**config.mk**
```make
export PLATFORM = asap7
export DESIGN_NAME = ew_event_logger
export DESIGN_NICKNAME = d
export VERILOG_FILES = /design/src/rtl/ew_event_logger.sv
export SDC_FILE = /design/constraint.sdc
export NUM_CORES = 1
export LEC_CHECK = 0
export BUFFER_PORTS_ARGS = -buffer_cell BUFx2_ASAP7_75t_R
export CAP_MARGIN = 20
export CORE_MARGIN = 2.5
export CORE_UTILIZATION = 50
export CORNER = BC
export DETAILED_ROUTE_END_ITERATION = 6
export MAX_ROUTING_LAYER = M5
export PLACE_DENSITY_LB_ADDON = 0.2
export SLEW_MARGIN = 0
export SYNTH_ARGS = -nofsm -noshare
export SYNTH_HDL_FRONTEND = slang
export SYNTH_SLANG_ARGS = --single-unit
```
**constraint.sdc**
```tcl
# times in ps, capacitances in fF
create_clock -name clk -period 645 [get_ports clk]
set_input_delay 32.25 -clock clk [delete_from_list [all_inputs] [get_ports clk]]
set_output_delay 32.25 -clock clk [all_outputs]
set_load 0.5 [all_outputs]
```
**src/rtl/ew_event_logger.sv**
```systemverilog
// ew_event_logger: timestamps fsm_state transitions and system_fault rising edges into a
// first-word fall-through FIFO drained over valid/ready. EW_LOG_DWELL_EN adds a dwell counter.
module ew_event_logger #(
  parameter int unsigned DEPTH  = 16,
  parameter int unsigned TS_W   = 32,
  parameter int unsigned DROP_W = 16
) (
  input  logic                   clk,
  input  logic                   reset,
  input  logic                   log_en,
  input  logic [2:0]             fsm_state,
  input  logic [1:0]             comm_channel,
  input  logic                   system_fault,
  output logic                   evt_valid,
  input  logic                   evt_ready,
  output logic [TS_W+25:0]       evt_data,
  output logic [$clog2(DEPTH):0] evt_count,
  output logic [DROP_W-1:0]      drop_count,
  output logic                   overflow,
  input  logic                   stat_clr
);

  localparam int unsigned AW = $clog2(DEPTH);
  localparam int unsigned RW = TS_W + 26;
  localparam logic [AW:0] FULL_CNT = (AW+1)'(DEPTH);

  logic [TS_W-1:0]   r_ts;
  logic [2:0]        r_last_state;
  logic              r_last_fault;
  logic [RW-1:0]     r_mem [DEPTH];
  logic [AW-1:0]     r_wptr;
  logic [AW-1:0]     r_rptr;
  logic [AW:0]       r_count;
  logic [DROP_W-1:0] r_drop;
  logic              r_ovf;

  logic              w_state_chg;
  logic              w_fault_edge;
  logic              w_capture;
  logic              w_full;
  logic              w_pop;
  logic              w_push;
  logic              w_drop;
  logic [15:0]       w_dwell;
  logic [RW-1:0]     w_rec;

  always_comb begin
    w_state_chg  = (fsm_state != r_last_state);
    w_fault_edge = system_fault & ~r_last_fault;
    w_capture    = (w_state_chg | w_fault_edge) & log_en;
    w_full       = (r_count == FULL_CNT);
    w_pop        = (r_count != '0) & evt_ready;
    // A pop frees the slot in the same cycle, so a full FIFO can still accept.
    w_push       = w_capture & (~w_full | w_pop);
    w_drop       = w_capture & w_full & ~w_pop;
    w_rec        = {r_ts, w_dwell, r_last_state, fsm_state, comm_channel,
                    system_fault, w_fault_edge};
  end

`ifdef EW_LOG_DWELL_EN
  logic [15:0] r_dwell;

  always_ff @(posedge clk or posedge reset) begin
    if (reset) begin
      r_dwell <= '0;
    end else if (w_state_chg) begin
      r_dwell <= '0;
    end else if (r_dwell != '1) begin
      r_dwell <= r_dwell + 16'd1;
    end
  end

  // r_dwell lags by the current clock; the field reports clocks including this one.
  always_comb begin
    w_dwell = (r_dwell == '1) ? '1 : r_dwell + 16'd1;
  end
`else
  always_comb begin
    w_dwell = '0;
  end
`endif

  always_ff @(posedge clk or posedge reset) begin
    if (reset) begin
      r_ts         <= '0;
      r_last_state <= '0;
      r_last_fault <= 1'b0;
    end else begin
      r_ts         <= r_ts + TS_W'(1);
      r_last_state <= fsm_state;
      r_last_fault <= system_fault;
    end
  end

  always_ff @(posedge clk) begin
    if (w_push) begin
      r_mem[r_wptr] <= w_rec;
    end
  end

  always_ff @(posedge clk or posedge reset) begin
    if (reset) begin
      r_wptr  <= '0;
      r_rptr  <= '0;
      r_count <= '0;
    end else begin
      if (w_push) r_wptr <= r_wptr + AW'(1);
      if (w_pop)  r_rptr <= r_rptr + AW'(1);
      case ({w_push, w_pop})
        2'b10:   r_count <= r_count + (AW+1)'(1);
        2'b01:   r_count <= r_count - (AW+1)'(1);
        default: r_count <= r_count;
      endcase
    end
  end

  // A drop coinciding with stat_clr restarts the count at one rather than clearing.
  always_ff @(posedge clk or posedge reset) begin
    if (reset) begin
      r_drop <= '0;
      r_ovf  <= 1'b0;
    end else if (w_drop) begin
      r_ovf <= 1'b1;
      if (stat_clr)            r_drop <= DROP_W'(1);
      else if (r_drop != '1)   r_drop <= r_drop + DROP_W'(1);
    end else if (stat_clr) begin
      r_drop <= '0;
      r_ovf  <= 1'b0;
    end
  end

  always_comb begin
    evt_valid  = (r_count != '0);
    evt_data   = evt_valid ? r_mem[r_rptr] : '0;
    evt_count  = r_count;
    drop_count = r_drop;
    overflow   = r_ovf;
  end

endmodule

```
**asap7_excerpts/config.mk**
```make
# From asap7/config.mk (excerpt)
# A value set with ?= is a default, which the design's own settings replace.
export DONT_USE_CELLS          = *x1p*_ASAP7* *xp*_ASAP7*
export DONT_USE_CELLS          += SDF* ICG*
export IO_PLACER_H             ?= M4
export IO_PLACER_V             ?= M5
export MIN_ROUTING_LAYER       ?= M2
export MIN_CLK_ROUTING_LAYER   ?= M4
export MAX_ROUTING_LAYER       ?= M7
```
**asap7_excerpts/tech.lef**
```lef
# From asap7/lef/asap7_tech_1x_201209.lef (excerpt)
LAYER M1
  TYPE ROUTING ;
  DIRECTION VERTICAL ;
  PITCH 0.036 ;
  WIDTH 0.018 ;
END M1
LAYER M2
  TYPE ROUTING ;
  DIRECTION HORIZONTAL ;
  WIDTH 0.018 ;
  PITCH 0.045 0.036 ;
END M2
LAYER M3
  TYPE ROUTING ;
  DIRECTION VERTICAL ;
  PITCH 0.036 ;
  WIDTH 0.018 ;
END M3
LAYER M4
  TYPE ROUTING ;
  DIRECTION HORIZONTAL ;
  PITCH 0.048 ;
  WIDTH 0.024 ;
END M4
LAYER M5
  TYPE ROUTING ;
  DIRECTION VERTICAL ;
  PITCH 0.048 ;
  WIDTH 0.024 ;
END M5
LAYER M6
  TYPE ROUTING ;
  DIRECTION HORIZONTAL ;
  PITCH 0.064 ;
  WIDTH 0.032 ;
END M6
LAYER M7
  TYPE ROUTING ;
  DIRECTION VERTICAL ;
  PITCH 0.064 ;
  WIDTH 0.032 ;
  TYPE ROUTING ;
  DIRECTION VERTICAL ;
END M7
# From asap7/lef/asap7sc7p5t_28_R_1x_220121a.lef (excerpt)
SITE asap7sc7p5t
  CLASS CORE ;
  SIZE 0.054 BY 0.270 ;
END asap7sc7p5t
```
**asap7_excerpts/setRC.tcl**
```tcl
# From asap7/setRC.tcl (excerpt)
# Resistance in kohm and capacitance in fF, per um of wire. Final timing uses extracted values instead.
set_layer_rc -layer M2 -resistance 4.62311E-02 -capacitance 1.84542E-01
set_layer_rc -layer M3 -resistance 3.63251E-02 -capacitance 1.53955E-01
set_layer_rc -layer M4 -resistance 2.03083E-02 -capacitance 1.89434E-01
set_layer_rc -layer M5 -resistance 1.93005E-02 -capacitance 1.71593E-01
set_layer_rc -layer M6 -resistance 1.18619E-02 -capacitance 1.76146E-01
set_layer_rc -layer M7 -resistance 1.25311E-02 -capacitance 1.47030E-01
set_wire_rc -signal -resistance 3.23151E-02 -capacitance 1.73323E-01
set_wire_rc -clock -resistance 5.13971E-02 -capacitance 1.44549E-01
```
**asap7_excerpts/cells.lib**
```liberty
/* Excerpt of the cell library that the flow read, with its values unchanged. Cells: for some kinds
   of gate, the type with the most instances after synthesis (run 1). Some cells of the worst setup
   path after synthesis (run 1) are included. Some of that path's arcs have their delay table, in
   full. Units and nominal conditions, the same in each file, are given once. Everything else is
   left out. */
/* asap7/lib/NLDM/asap7sc7p5t_INVBUF_RVT_FF_nldm_220122.lib.gz */
library (asap7sc7p5t_INVBUF_RVT_FF_nldm_211120) {
  delay_model : table_lookup;
  capacitive_load_unit (1,ff);
  leakage_power_unit : "1pW";
  time_unit : "1ps";
  voltage_unit : "1V";
  input_threshold_pct_fall : 50;
  input_threshold_pct_rise : 50;
  nom_temperature : 0;
  nom_voltage : 0.77;
  output_threshold_pct_fall : 50;
  output_threshold_pct_rise : 50;
  slew_lower_threshold_pct_fall : 10;
  slew_lower_threshold_pct_rise : 10;
  slew_upper_threshold_pct_fall : 90;
  slew_upper_threshold_pct_rise : 90;
  operating_conditions (PVT_0P77V_0C) {
    process : 1;
    temperature : 0;
    voltage : 0.77;
  }
  cell (BUFx2_ASAP7_75t_R) {
    area : 0.0729;
    leakage_power () {
      value : 86.9786;
    }
    pin (Y) {
      direction : output;
      function : "A";
    }
    pin (A) {
      direction : input;
      capacitance : 0.577042;
    }
  }
  cell (INVx1_ASAP7_75t_R) {
    area : 0.04374;
    leakage_power () {
      value : 32.6162;
    }
    pin (Y) {
      direction : output;
      function : "!A";
    }
    pin (A) {
      direction : input;
      capacitance : 0.683716;
    }
  }
}
/* asap7/lib/NLDM/asap7sc7p5t_SIMPLE_RVT_FF_nldm_211120.lib.gz */
library (asap7sc7p5t_SIMPLE_RVT_FF_nldm_250407) {
  lu_table_template (delay_template_7x7) {
    variable_1 : input_net_transition;
    variable_2 : total_output_net_capacitance;
  }
  cell (AND2x2_ASAP7_75t_R) {
    area : 0.08748;
    cell_leakage_power : 91.3895;
    leakage_power () {
      value : 91.3895;
    }
    pin (Y) {
      direction : output;
      function : "(A * B)";
    }
    pin (A) {
      direction : input;
      capacitance : 0.565527;
    }
    pin (B) {
      direction : input;
      capacitance : 0.577011;
    }
  }
  cell (NAND2x1_ASAP7_75t_R) {
    area : 0.08748;
    cell_leakage_power : 73.0228;
    leakage_power () {
      value : 73.0228;
    }
    pin (Y) {
      direction : output;
      function : "(!A) + (!B)";
    }
    pin (A) {
      direction : input;
      capacitance : 1.07898;
    }
    pin (B) {
      direction : input;
      capacitance : 1.08055;
    }
  }
  cell (OR4x1_ASAP7_75t_R) {
    area : 0.10206;
    pin (Y) {
      direction : output;
      function : "(A) + (B) + (C) + (D)";
      timing () {
        related_pin : "C";
        timing_sense : positive_unate;
        timing_type : combinational;
        cell_fall (delay_template_7x7) {
          index_1 ("5, 10, 20, 40, 80, 160, 320");
          index_2 ("0.72, 1.44, 2.88, 5.76, 11.52, 23.04, 46.08");
          values ( \
            "25.011, 27.8934, 32.5978, 40.5182, 54.6336, 81.568, 134.871", \
            "25.9044, 28.7735, 33.4832, 41.4054, 55.5268, 82.4623, 135.765", \
            "27.6714, 30.5369, 35.2469, 43.1719, 57.2928, 84.2386, 137.544", \
            "30.6466, 33.6204, 38.3894, 46.3987, 60.5524, 87.5018, 140.802", \
            "35.292, 38.3431, 43.2666, 51.441, 65.8672, 92.9728, 146.29", \
            "43.4682, 46.7068, 51.8352, 60.2463, 74.8031, 102.075, 155.58", \
            "58.0273, 61.5575, 67.1063, 75.9418, 90.8791, 118.162, 171.656" \
          );
        }
      }
    }
    pin (A) {
      direction : input;
      capacitance : 0.65693;
    }
    pin (B) {
      direction : input;
      capacitance : 0.613645;
    }
    pin (C) {
      direction : input;
      capacitance : 0.612334;
    }
    pin (D) {
      direction : input;
      capacitance : 0.630443;
    }
  }
}
/* asap7/lib/NLDM/asap7sc7p5t_SEQ_RVT_FF_nldm_220123.lib */
library (asap7sc7p5t_SEQ_RVT_FF_nldm_220123) {
  lu_table_template (delay_template_7x7) {
    variable_1 : input_net_transition;
    variable_2 : total_output_net_capacitance;
  }
  cell (DFFASRHQNx1_ASAP7_75t_R) {
    area : 0.37908;
    pin (QN) {
      direction : output;
      function : "IQN";
      timing () {
        related_pin : "CLK";
        timing_sense : non_unate;
        timing_type : rising_edge;
        cell_fall (delay_template_7x7) {
          index_1 ("5, 10, 20, 40, 80, 160, 320");
          index_2 ("0.72, 1.44, 2.88, 5.76, 11.52, 23.04, 46.08");
          values ( \
            "36.5224, 40.4407, 46.7566, 56.3899, 71.9257, 99.6584, 153.253", \
            "38.0546, 41.9779, 48.2945, 57.9249, 73.4601, 101.169, 154.744", \
            "40.8568, 44.7739, 51.0991, 60.73, 76.2625, 103.966, 157.508", \
            "45.0069, 48.9207, 55.2367, 64.8754, 80.4174, 108.155, 161.747", \
            "50.5199, 54.4289, 60.7485, 70.3828, 85.9414, 113.695, 167.257", \
            "57.7569, 61.6462, 67.9493, 77.5765, 93.1119, 120.851, 174.49", \
            "66.8251, 70.6945, 76.9778, 86.5942, 102.135, 129.85, 183.41" \
          );
        }
      }
    }
    pin (CLK) {
      direction : input;
      capacitance : 0.503152;
    }
    pin (D) {
      direction : input;
      capacitance : 0.623429;
    }
    pin (RESETN) {
      direction : input;
      capacitance : 0.802909;
    }
    pin (SETN) {
      direction : input;
      capacitance : 1.16446;
    }
    ff (IQN,IQNN) {
      clear : "!SETN";
      clocked_on : "CLK";
      next_state : "!D";
      preset : "!RESETN";
    }
  }
  cell (DFFHQNx1_ASAP7_75t_R) {
    area : 0.2916;
    leakage_power () {
      value : 150.698;
    }
    pin (QN) {
      direction : output;
      function : "IQN";
    }
    pin (CLK) {
      direction : input;
      capacitance : 0.52201;
    }
    pin (D) {
      direction : input;
      capacitance : 0.62135;
    }
    ff (IQN,IQNN) {
      clocked_on : "CLK";
      next_state : "!D";
    }
  }
}
```
== Word level (Yosys, flattened, before mapping) ==
Memories as Yosys holds them, arrays and structs flattened.
Cells that the tools add are included.

* Bits in registers: 66
* Logic and storage cells: 46
* Input port bits: 11
* RAM bits: 672
* Memories kept: 1

* Bitwise logic cells: 11
* Reductions and logical operators: 5
* Equal/unequal tests: 5
* Muxes and demuxes: 10
* Add/subtract/negate cells: 6

{| class="wikitable"
|+ Memories
! memory !! depth !! bits a word !! read ports !! clocked after Yosys merged registers in !! write ports !! RTL line !! RTL
|-
| r_mem || 16 || 42 || 1 || 0 || 1 || 30 || <nowiki>logic [RW-1:0] r_mem [DEPTH];</nowiki>
|}

{| class="wikitable"
|+ Operator list
! kind !! number
|-
| $mux W16 || 4
|-
| $mux W58 || 1
|-
| $add A32 B1 Y32 const B || 1
|-
| $add A16 B1 Y16 const B || 1
|-
| $ne A16 B16 Y1 const B || 1
|-
| $pmux W5 S2 || 1
|-
| $add A4 B1 Y4 const B || 2
|-
| $and A1 B1 Y1 || 6
|-
| $reduce_bool A2 Y1 || 3
|-
| $add A5 B1 Y5 const B || 1
|-
| $eq A5 B5 Y1 const B || 1
|-
| $reduce_bool A5 Y1 || 1
|-
| $sub A5 B1 Y5 const B || 1
|-
| $mux W1 || 4
|-
| $ne A3 B3 Y1 || 1
|-
| $not A1 Y1 || 3
|-
| $eq A2 B1 Y1 const B || 1
|-
| $eq A2 B2 Y1 const B || 1
|-
| $or A1 B1 Y1 || 2
|-
| $reduce_and A2 Y1 || 1
|}

== Logic depth before layout (Yosys ltp) ==
Gate-level depths: netlist (run 1).

* Depth in word-level cells: 8
* Gate-level depth with buffers: 13
* Depth with buffers taken out: 11

== Least setup slack after synthesis (run 1) ==
No wires, ideal clock.

* Path type: reg2reg
* Start: reg r_ts[3]
* End: reg r_ts[31]
* Slack: 353.5 ps
* Cell stages (with the launch flop): 9
* Library setup time: 14.7 ps
* Period minus slack after synthesis: 291.5 ps
* Arrival time: 276.8 ps
* Data required time: 630.3 ps
* Cell sequence: DFFASRHQNx1 -> BUFx3 -> OR5x1 -> OR5x1 -> OR3x1 -> BUFx3 -> OR4x2 -> OR4x1 -> XOR2x2

* Longest elaborated chain between the ends: 1

{| class="wikitable"
|+ RTL lines
! element !! RTL line !! RTL
|-
| from (decl) || 27 || <nowiki>logic [TS_W-1:0] r_ts;</nowiki>
|-
| from (signal assigned) || 89 || <nowiki>r_ts <= r_ts + TS_W'(1);</nowiki>
|-
| $add A32 B1 Y32 || 89 ||
|}

No other way between the ends.
A chain may end at the register's enable or synchronous reset.

== Final worst setup path (run 1) ==
* Start: reg r_rptr[0]
* End: out evt_data[43]

* Longest elaborated chain between the ends: 2

{| class="wikitable"
|+ RTL lines
! element !! RTL line !! RTL
|-
| from (decl) || 32 || <nowiki>logic [AW-1:0] r_rptr;</nowiki>
|-
| from (signal assigned) || 108 || <nowiki>if (w_pop) r_rptr <= r_rptr + AW'(1);</nowiki>
|-
| $mem_v2 Z16 W42 || - ||
|-
| $mux W58 || 134 || <nowiki>evt_data = evt_valid ? r_mem[r_rptr] : '0;</nowiki>
|-
| to (decl) || 16 || <nowiki>output logic [TS_W+25:0] evt_data,</nowiki>
|}

No other way between the ends.

== The excerpt's cells in the synthesized netlist (run 1) ==
{| class="wikitable"
|+ Instances and area
! cell type !! number !! area of all instances (um2)
|-
| DFFHQNx1 || 672 || 195.955
|-
| NAND2x1 || 618 || 54.063
|-
| BUFx2 || 388 || 28.285
|-
| INVx1 || 376 || 16.446
|-
| AND2x2 || 360 || 31.493
|-
| DFFASRHQNx1 || 66 || 25.019
|-
| OR4x1 || 17 || 1.735
|-
| types not in the excerpt (21) || 1541 || 161.517
|-
| total || 4038 || 514.514
|}

== Cell delays on the worst setup path before layout (run 1) ==
No wires, ideal clock.

* Path type: reg2reg
* Clock arrival at the launching flip-flop: 0.0 ps

{| class="wikitable"
|+ Arc by arc
! cell type !! arc !! edge in and out !! input slew (ps) !! fanout !! load (fF) !! arc delay (ps) !! output arrival (ps)
|-
| DFFASRHQNx1 || CLK to QN || rise to fall || 0.0 || 1 || 0.69 || 34.8 || 34.8
|-
| BUFx3 || A to Y || fall to fall || 14.2 || 10 || 5.55 || 19.2 || 54.1
|-
| OR5x1 || D to Y || fall to fall || 12.5 || 4 || 3.36 || 42.1 || 96.2
|-
| OR5x1 || E to Y || fall to fall || 24.9 || 5 || 3.93 || 45.8 || 142.0
|-
| OR3x1 || C to Y || fall to fall || 27.6 || 1 || 0.69 || 23.2 || 165.2
|-
| BUFx3 || A to Y || fall to fall || 8.7 || 7 || 5.78 || 17.7 || 182.9
|-
| OR4x2 || C to Y || fall to fall || 12.8 || 6 || 5.25 || 40.1 || 223.0
|-
| OR4x1 || C to Y || fall to fall || 22.0 || 1 || 1.08 || 29.4 || 252.4
|-
| XOR2x2 || B to Y || fall to rise || 11.8 || 1 || 0.62 || 24.4 || 276.8
|}

* Arrival time: 276.8 ps
* Data required time: 630.3 ps
* Slack: 353.5 ps

==> results of run 1 <==
-- cells in the mapped netlist (all sizes together) --
master and count:
OR5 10, BUF 392, XOR2 20, OAI22 1, TIEHI 1, DFFASRHQN 66, OA21 329, FA 2
INV 376, OAI21 21, AO21 143, AO22 1, XNOR2 12, AND2 360, OR4 18, OR3 182
DFFHQN 672, AND5 4, OA211 336, AND3 95, NAND2 618, AND4 12, TIELO 1, OR2 9
AOI21 285, NOR2 72
-- cells by family (layout without fill, tap and decap cells) --
kind of cell,after synthesis,after routing,synth area share [%]
adders and majority gates,2,2,0.0793
DFF,738,738,42.9
and+or+nand+nor,1380,1380,23.6
AOI/OAI and AO/OA,1116,1116,23.6
xor gates and xnor gates,32,32,0.997
other,2,82,0.0170
buffers and inverters,768,598,8.76
-- registers in the layout, summed over array words and instances (netlist names) --
name          cells
r_last_state      3
evt_count         5
r_mem           672
r_ts             32
r_last_fault      1
r_rptr            4
r_wptr            4
drop_count       16
overflow          1
-- critical path: stages, from the launching register on --
cell         delay (ps)
DFFASRHQNx1          40
BUFx3                44
INVx3                44
BUFx6f               31
OA211x2              68
OR3x1                21
AND3x1               16
OA21x2               17
BUFx2                14
-- area by class of cell --
type	count	share of cell area, %
Clock buffer	61	2.77
Clock inverter	9	0.215
Inverter	376	3.13
Multi-Input combinational cell	2530	47.1
Sequential cell	738	41.9
Tap cell	296	1.64
Tie cell	82	0.679
Timing Repair Buffer	152	2.61
-- report_power, final --
part / switching (mW) / total, mW / internal (mW)
clock network: 0.623 / 1.26 / 0.634
registers: 0.523 / 3.73 / 3.21
logic: 1.79 / 3.99 / 2.20
-- layer usage --
metal | wire length [um] | global-route usage (%) | vias up | share of wire, %
M1 | - | - | 12881 | -
M2 | 4900 | 24.5 | 18929 | 44
M3 | 5320 | 18.8 | 1497 | 47
M4 | 919 | 1.58 | 111 | 8.2
M5 | 123 | 1.01 | 0 | 1.1
M6 | 0 | - | 0 | 0
M7 | 0 | - | - | 0
-- metrics by stage --
stage / instances / hold slack [ps] / total power [mW] / utilization (%) / setup WS [ps]
final: 4244 / 8.11 / 8.98 / 51.7 / 173
after global placement: 4142 / 36.1 / 7.73 / 49.9 / 235
after floorplan: 4118 / 22.3 / 7.18 / - / 353
after CTS: 4241 / 0.0957 / 8.98 / 51.7 / 142
after global routing: 4244 / 3.45 / 9.27 / 51.7 / 163
after detailed placement: 4144 / 36.5 / 7.75 / 49.9 / 229
-- final timing paths --
check                                      from             to  slack, ps  depth (start not counted)
worst max-delay path                  r_rptr[0]   evt_data[43]        173                          8
worst min-delay path                  evt_ready      r_rptr[0]          8                          5
min in group asynchronous                 reset  drop_count[6]         11                          5
worst max register to register  r_last_state[1]  r_mem[15][10]        224                          7
worst min register to register     r_mem[9][33]   r_mem[9][33]         36                          1
max in group asynchronous                 reset       r_ts[20]        581                          5
-- what timing repair did --
item | in CTS | in global routing
endpoints found under the setup margin | 0 | 0
endpoints found under the hold margin | 114 | 0
setup buffers | 0 | 0
hold buffers | 27 | 0
gates resized for setup | 0 | 0
==> results.sh, run 1 <==
export IMPL_status="finished, final reports clean"
export IMPL_wl_per_cell_um=2.65
export IMPL_worstMarginPinSlew_ps=232
export IMPL_finalWirelength_mm=11.3
export IMPL_rsz0062_at_grt="no"
export IMPL_via_count=33418
export IMPL_die_area_um2=1370
export IMPL_crit_fanout=77
export IMPL_multiInputGateArea_um2=249
export IMPL_synth_avg_cell_area_um2=0.127
export IMPL_dr_pass1_iters=4
export IMPL_grt_pass1_vias=28874
export IMPL_fillers=5357
export IMPL_power_leakage_nw=333
export IMPL_synth_seq_cells=738
export IMPL_crit_type="flip-flop to primary output"
export IMPL_ys_warn_count=1
export IMPL_synth_cells=4038
export IMPL_final_cell_mix="672 x DFFHQNx1, 618 x NAND2x1, 372 x INVx1"
export IMPL_yosys_top_cells_area="DFFHQNx1 38%, NAND2x1 11%, OA211x2 7.6%, OA21x2 6.5%, AOI21x1 6.5%"
export IMPL_clock_latency_ps=76
export IMPL_grt_max_degree=109
export IMPL_setup_tns_ps=0
export IMPL_relSlewSlack_pct=27.5
export IMPL_register_area_um2=221
export IMPL_cts_buffers=40
export IMPL_portBuffers=75
export IMPL_synth_top_cell_by_area="DFFHQNx1"
export IMPL_end_kind="primary output"
export IMPL_die_height_um=37.1
export IMPL_num_rows=118
export IMPL_setup_viol=0
export IMPL_min_path_type="input port to flip-flop"
export IMPL_route_detailed_drc=0
export IMPL_report_final_hold_viol_count=0
export IMPL_fin_crit_sh_pct=73.2
export IMPL_syn2layout_area_growth_pct=2.59
export IMPL_synth_area_um2=515
export IMPL_fmax_mhz=2120
export IMPL_maxCapViolations=0
export IMPL_drive_gt1_share_pct=33.2
export IMPL_cts_root_buffer="BUFx8"
export IMPL_powerDensity_nw_per_um2=17000
export IMPL_fin_skew_ps=8.51
export IMPL_min_period_ps=472
export IMPL_cts_tree="done"
export IMPL_ant_nets=0
export IMPL_gp_congestion=0.584
export IMPL_clkTransAtPathRegs_ps=14
export IMPL_cts_htree_levels=2
export IMPL_yosysSeqAreaShare_pct=42.9
export IMPL_grt_overflow_total=0
export IMPL_io_pins=92
export IMPL_nNetsFinal=3933
export IMPL_die_x_um=37.1
export IMPL_ys_types=28
export IMPL_final_area_um2=528
export IMPL_place_area_um2=509
export IMPL_peakVddDrop_v=0.00563
export IMPL_arrival_ps=440
export IMPL_clock_sinks=738
export IMPL_drtIter0Drc=749
export IMPL_routed_via_density=7.87
export IMPL_synth_top_area_share_pct=38.1
export IMPL_cp_data_required_time_ps=613
export IMPL_place_hpwl_mm=6.33
export IMPL_startpoint_type="flip-flop"
export IMPL_grt_total_usage_pct=12.3
export IMPL_initial_core_util_pct=50.4
export IMPL_grt_pass1_wl_mm=16.8
export IMPL_cts_buffer_depth=3
export IMPL_insertedDiodeCount=0
export IMPL_finalMaxSlewViolations=0
export IMPL_layout_commonest_cell="DFFHQNx1"
export IMPL_coreArea_um2=1020
Note: power is estimated with default switching activity, not from simulation.
==> inputs of run 2 (changes only) <==
==> constraint.sdc (replaced) <==
# times in ps, capacitances in fF
create_clock -name clk -period 420 [get_ports clk]
set_input_delay 21 -clock clk [delete_from_list [all_inputs] [get_ports clk]]
set_output_delay 21 -clock clk [all_outputs]
set_load 0.5 [all_outputs]
==> run 2 against run 1 <==
- count of clock-buffer cells in the layout decreased by 6
- flip-flop and latch count unchanged
- final area increased by 1.4%
- clock skew increased by 2.3 ps
- total power increased by 54%
- core utilization increased by 0.70 points
- die area unchanged
- via count increased by 1.9%
- non-clock buffer count increased by 76
- critical path depth unchanged
- setup slack got worse by 150 ps
==> results.sh, run 2 (synthesis gave the netlist of run 1 again) <==
export IMPL_drtIter0Drc=797
export IMPL_largest_register_ffs=672
export IMPL_min_period_ps=398
export IMPL_setup_viol=0
export IMPL_powerDensity_nw_per_um2=25800
export IMPL_rsz0062_at_grt="no"
export IMPL_layout_commonest_cell="DFFHQNx1"
export IMPL_place_inst=4210
export IMPL_grt_total_usage_pct=12.4
export IMPL_gp_congestion=0.594
export IMPL_place_area_um2=516
export IMPL_m3_length_mm=5.55
export IMPL_path_buf_inv=3
export IMPL_end_kind="primary output"
export IMPL_grt_pass1_vias=29464
export IMPL_cts_tree="done"
export IMPL_cts_buffer_depth=3
export IMPL_cts_buffers=40
export IMPL_fin_skew_ps=10.8
export IMPL_final_cells=4320
export IMPL_clock_sinks=738
export IMPL_worstMarginPinSlew_ps=210
export IMPL_grt_overflow_total=0
export IMPL_initial_core_util_pct=50.4
export IMPL_fmax_mhz=2510
export IMPL_whs_ps=7.19
export IMPL_io_pins=92
export IMPL_setup_tns_ps=0
export IMPL_final_cell_mix="672 x DFFHQNx1, 618 x NAND2x1, 372 x INVx1"
export IMPL_fillers=5356
export IMPL_worst_slack_ps=21.6
export IMPL_place_hpwl_mm=6.74
export IMPL_finalMaxSlewViolations=0
export IMPL_ant_nets=0
export IMPL_cts_root_buffer="BUFx8"
export IMPL_clkTransAtPathRegs_ps=15
export IMPL_wl_m2_mm=4.69
export IMPL_route_detailed_drc=0
export IMPL_portBuffers=75
export IMPL_cpMostUsedCell="BUFx6f"
export IMPL_cp_data_required_time_ps=399
export IMPL_fin_crit_sh_pct=94.8
export IMPL_coreArea_um2=1020
export IMPL_grt_pass1_wl_mm=16.9
export IMPL_crit_type="flip-flop to primary output"
export IMPL_place_ws_ps=92.8
export IMPL_min_path_type="input port to flip-flop"
export IMPL_final_area_um2=535
export IMPL_startpoint_type="flip-flop"
export IMPL_drive_gt1_share_pct=34.4
export IMPL_max_stage_delay_ps=85
export IMPL_insertedDiodeCount=0
export IMPL_power_leakage_nw=342
export IMPL_die_x_um=37.1
export IMPL_ctsHoldBuffers=40
export IMPL_routed_via_density=7.89
export IMPL_die_area_um2=1370
export IMPL_cp_slowest_cell="DFFASRHQNx1"
export IMPL_num_rows=118
export IMPL_wl_per_cell_um=2.63
export IMPL_regMostFlops="r_mem"
export IMPL_peakVddDrop_v=0.00785
export IMPL_crit_fanout=52
export IMPL_finalWirelength_mm=11.4
export IMPL_grt_max_degree=95
export IMPL_relSlewSlack_pct=34.5
export IMPL_dr_pass1_iters=4
export IMPL_m4_length_um=959
export IMPL_cts_resized=0
export IMPL_status="finished, final reports clean"
export IMPL_maxCapViolations=0
export IMPL_multiInputGateArea_um2=249
export IMPL_path_delay_family="flip-flops"
export IMPL_via_count=34069
export IMPL_syn2layout_area_growth_pct=3.98
export IMPL_arrival_ps=377
export IMPL_nNetsFinal=4009
export IMPL_cts_setup_buffers=0
export IMPL_die_height_um=37.1
export IMPL_cp_cell_sequence="BUFx6f > BUFx6f > NAND2x1 > OA211x2 > OR3x1 > AND3x1 > OA21x2 > BUFx2"
export IMPL_cts_htree_levels=2
export IMPL_clock_latency_ps=77
export IMPL_register_area_um2=221
export IMPL_report_final_hold_viol_count=0
==> run 2: path summary, 6_finish.rpt <==
| kind | start | to | slack, ps | cells after the start |
|---|---|---|---|---|
| worst max-delay path | r_rptr[1] | evt_data[44] | 22 | 8 |
| worst min-delay path | system_fault | r_last_fault | 7 | 4 |
| worst max register to register | r_last_fault | r_mem[4][23] | 106 | 7 |
| worst min register to register | r_mem[4][7] | r_mem[4][7] | 36 | 1 |
| max in group asynchronous | reset | r_last_fault | 325 | 6 |
| min in group asynchronous | reset | drop_count[11] | 9 | 5 |
==> run 2: routing by layer <==
metal	global-route usage [%]	up-vias	part of all wire, %
M7	-	-	0
M6	-	0	0
M5	1.16	0	1.5
M4	1.61	144	8.4
M3	19.6	1570	49
M2	23.6	19322	41
M1	-	13033	-
==> run 2: final cells by class <==
cell class              instances  share of cell area (%)
inverters                     376                    3.09
repair buffers                228                    3.76
multi-input cells            2530                    46.5
well taps                     296                    1.61
clock buffers                  55                    2.83
clock inverters                15                   0.264
tie cells                      82                   0.670
flip-flops and latches        738                    41.3
==> run 2: power breakdown <==
| part | total (mW) | internal [mW] | switching (mW) |
|---|---|---|---|
| sequential | 5.72 | 4.92 | 0.795 |
| clock | 2.00 | 1.03 | 0.970 |
| combinational | 6.09 | 3.32 | 2.77 |
==> run 2: per-stage QoR <==
stage                     utilization, %  total power [mW]
after floorplan                        -              11.0
after global placement              50.5              11.8
after detailed placement            50.5              11.9
after CTS                           52.4              13.8
after global routing                52.4              14.2
final                               52.4              13.8
==> run 2: worst reg2reg max path, delay by kind of cell, from the launching register on <==
kind,cells,stage delay (ps)
buffers and inverters,1,37
AO/OA/AOI/OAI,1,9
AND/OR/NAND/NOR,5,213
flip-flops,1,38
==> inputs of run 3 (changes only) <==
--- a/config.mk
+++ b/config.mk
@@ -7,9 +7,10 @@
 export LEC_CHECK = 0
 export BUFFER_PORTS_ARGS = -buffer_cell BUFx2_ASAP7_75t_R
 export CAP_MARGIN = 20
-export CORE_MARGIN = 2.5
+export CORE_MARGIN = 1
 export CORE_UTILIZATION = 50
 export CORNER = BC
+export CTS_BUF_LIST = BUFx8_ASAP7_75t_R
 export DETAILED_ROUTE_END_ITERATION = 6
 export MAX_ROUTING_LAYER = M5
 export PLACE_DENSITY_LB_ADDON = 0.2
==> run 3 against run 2 <==
- the flow now finishes with violations (slew limit, setup timing)
- die area shrank 16%
- combinational power grew 0.8%
- final cell count grew 1.9%
- largest power group unchanged
==> results.sh, run 3 (synthesis gave the netlist of run 1 again) <==
export IMPL_crit_reg2reg_launch="r_ts[4]"
export IMPL_portBuffers=75
export IMPL_cp_data_required_time_ps=399
export IMPL_die_x_um=34.1
export IMPL_initial_core_util_pct=50.4
export IMPL_place_area_um2=516
export IMPL_p_sw_mw=4.56
export IMPL_combPwrFrac_pct=43.6
export IMPL_io_pins=92
export IMPL_coreArea_um2=1020
export IMPL_largest_register_ffs=672
export IMPL_drtIter0Drc=678
export IMPL_layout_commonest_cell="DFFHQNx1"
export IMPL_dr_pass1_iters=6
export IMPL_finalMaxSlewViolations=57
export IMPL_reg2reg_setup_slack_ps=108
export IMPL_power_frac_clock_pct=15.9
export IMPL_crit_fanout=131
export IMPL_finalWirelength_mm=11.1
export IMPL_wl_m2_mm=4.64
export IMPL_swShare_pct=32.3
export IMPL_intPower_mw=9.54
export IMPL_violations="slew limit, setup timing"
export IMPL_nNetsFinal=4049
export IMPL_ff2ff_path_depth=6
export IMPL_gp_congestion=0.600
export IMPL_maxCapViolations=0
export IMPL_place_hpwl_mm=6.54
export IMPL_report_final_hold_viol_count=0
export IMPL_fin_skew_ps=6.21
export IMPL_clock_latency_ps=73
export IMPL_seqPwrFrac_pct=40.5
export IMPL_min_period_ps=452
export IMPL_startpoint_type="flip-flop"
export IMPL_status="complete, but fails checks"
export IMPL_worstMarginPinSlew_ps=392
export IMPL_clkTransAtPathRegs_ps=12
export IMPL_ant_nets=0
export IMPL_grt_pass1_wl_mm=16.7
export IMPL_grt_pass1_vias=29879
export IMPL_num_rows=118
export IMPL_syn2layout_area_growth_pct=5.17
export IMPL_power_leakage_nw=345
export IMPL_worst_slack_ps=-31.7
export IMPL_min_path_cells=5
export IMPL_wl_per_cell_um=2.51
export IMPL_insertedDiodeCount=0
export IMPL_die_area_um2=1160
export IMPL_final_cell_mix="672 x DFFHQNx1, 618 x NAND2x1, 401 x INVx1"
export IMPL_regMostFlops="r_mem"
export IMPL_clock_sinks=738
export IMPL_fillers=5413
export IMPL_grt_max_degree=132
export IMPL_fmax_mhz=2210
export IMPL_grt_overflow_total=0
export IMPL_cts_buffer_depth=3
export IMPL_crit_type="flip-flop to primary output"
export IMPL_cts_tree="done"
export IMPL_via_count=34041
export IMPL_arrival_ps=431
export IMPL_m3_length_mm=5.37
export IMPL_final_area_um2=541
export IMPL_drive_gt1_share_pct=35.1
export IMPL_worstSetupStartpoint="r_rptr[1]"
export IMPL_min_path_type="input port to flip-flop"
export IMPL_place_ws_ps=95.8
export IMPL_setup_viol=9
export IMPL_cts_resized=0
export IMPL_holdPathEnd="overflow"
export IMPL_hold_path_startpoint="evt_ready"
export IMPL_p_total_mw=14.1
export IMPL_relSlewSlack_pct=-22.4
export IMPL_end_kind="primary output"
export IMPL_die_height_um=34.1
export IMPL_peakVddDrop_v=0.00968
export IMPL_cts_htree_levels=3
export IMPL_grt_total_usage_pct=14.7
export IMPL_fin_crit_sh_pct=108
export IMPL_route_detailed_drc=0
export IMPL_cts_root_buffer="BUFx8"
export IMPL_m4_length_um=875
export IMPL_powerDensity_nw_per_um2=26100
export IMPL_cts_buffers=87
export IMPL_rsz0062_at_grt="no"
export IMPL_worst_r2r_endpoint="r_ts[31]"
export IMPL_routed_via_density=7.73
-- run 3: routing by layer --
metal / up-vias / share of wire [%] / track usage [%]
M7: - / 0 / -
M6: 0 / 0 / -
M5: 0 / 1.7 / 1.83
M4: 190 / 7.9 / 1.76
M3: 1559 / 49 / 22.9
M2: 19135 / 42 / 28.5
M1: 13157 / - / -
-- run 3: critical path, stage by stage, from the launching register on --
cell and delay [ps]:
DFFASRHQNx1 43, BUFx6f 19, BUFx24 27, NAND2x1 51, OA211x2 26, OR3x1 16, AND3x1 18, OA21x2 17
BUFx2 13
-- run 3: worst max-delay path by stage --
stage,end,slack [ps],cells after the start
floorplan,r_ts[31],128,8
global placement,r_mem[7][19],97,8
detailed placement,r_mem[7][21],96,8
CTS,evt_data[43],32,7
global route,evt_data[43],33,8
finish,evt_data[37],-32,8
-- run 3: repair_timing --
item                                    in CTS  in global routing
setup buffers                                0                  4
endpoints found under the hold margin      153                  0
hold buffers                                34                  0
endpoints found under the setup margin       0                  7
-- run 3: per-stage QoR --
stage	cells	setup TNS (ps)	util, %	hold WS (ps)
floorplan	4118	0	-	11.0
global placement	4205	0	50.6	36.1
detailed placement	4205	0	50.6	36.4
CTS	4400	0	53.0	0.199
global route	4404	0	53.0	3.24
finish	4404	-190	53.0	8.17
-- run 3: area by class of cell --
class,count,area [um^2],area share [%]
Clock buffer,113,19.8,3.65
Clock inverter,48,2.52,0.466
Inverter,376,16.5,3.05
Multi-Input combinational cell,2530,249,45.9
Sequential cell,738,221,40.8
Tap cell,296,8.63,1.60
Tie cell,82,3.59,0.663
Timing Repair Buffer,221,20.5,3.79
-- run 3: power by group through the flow --
stage	combinational, mW	sequential [mW]	clock, mW
finish	6.14	5.71	2.24
global route	6.42	5.78	2.34
CTS	6.08	5.73	2.25
detailed placement	6.06	5.81	0
global placement	6.03	5.81	0
floorplan	5.31	5.71	0
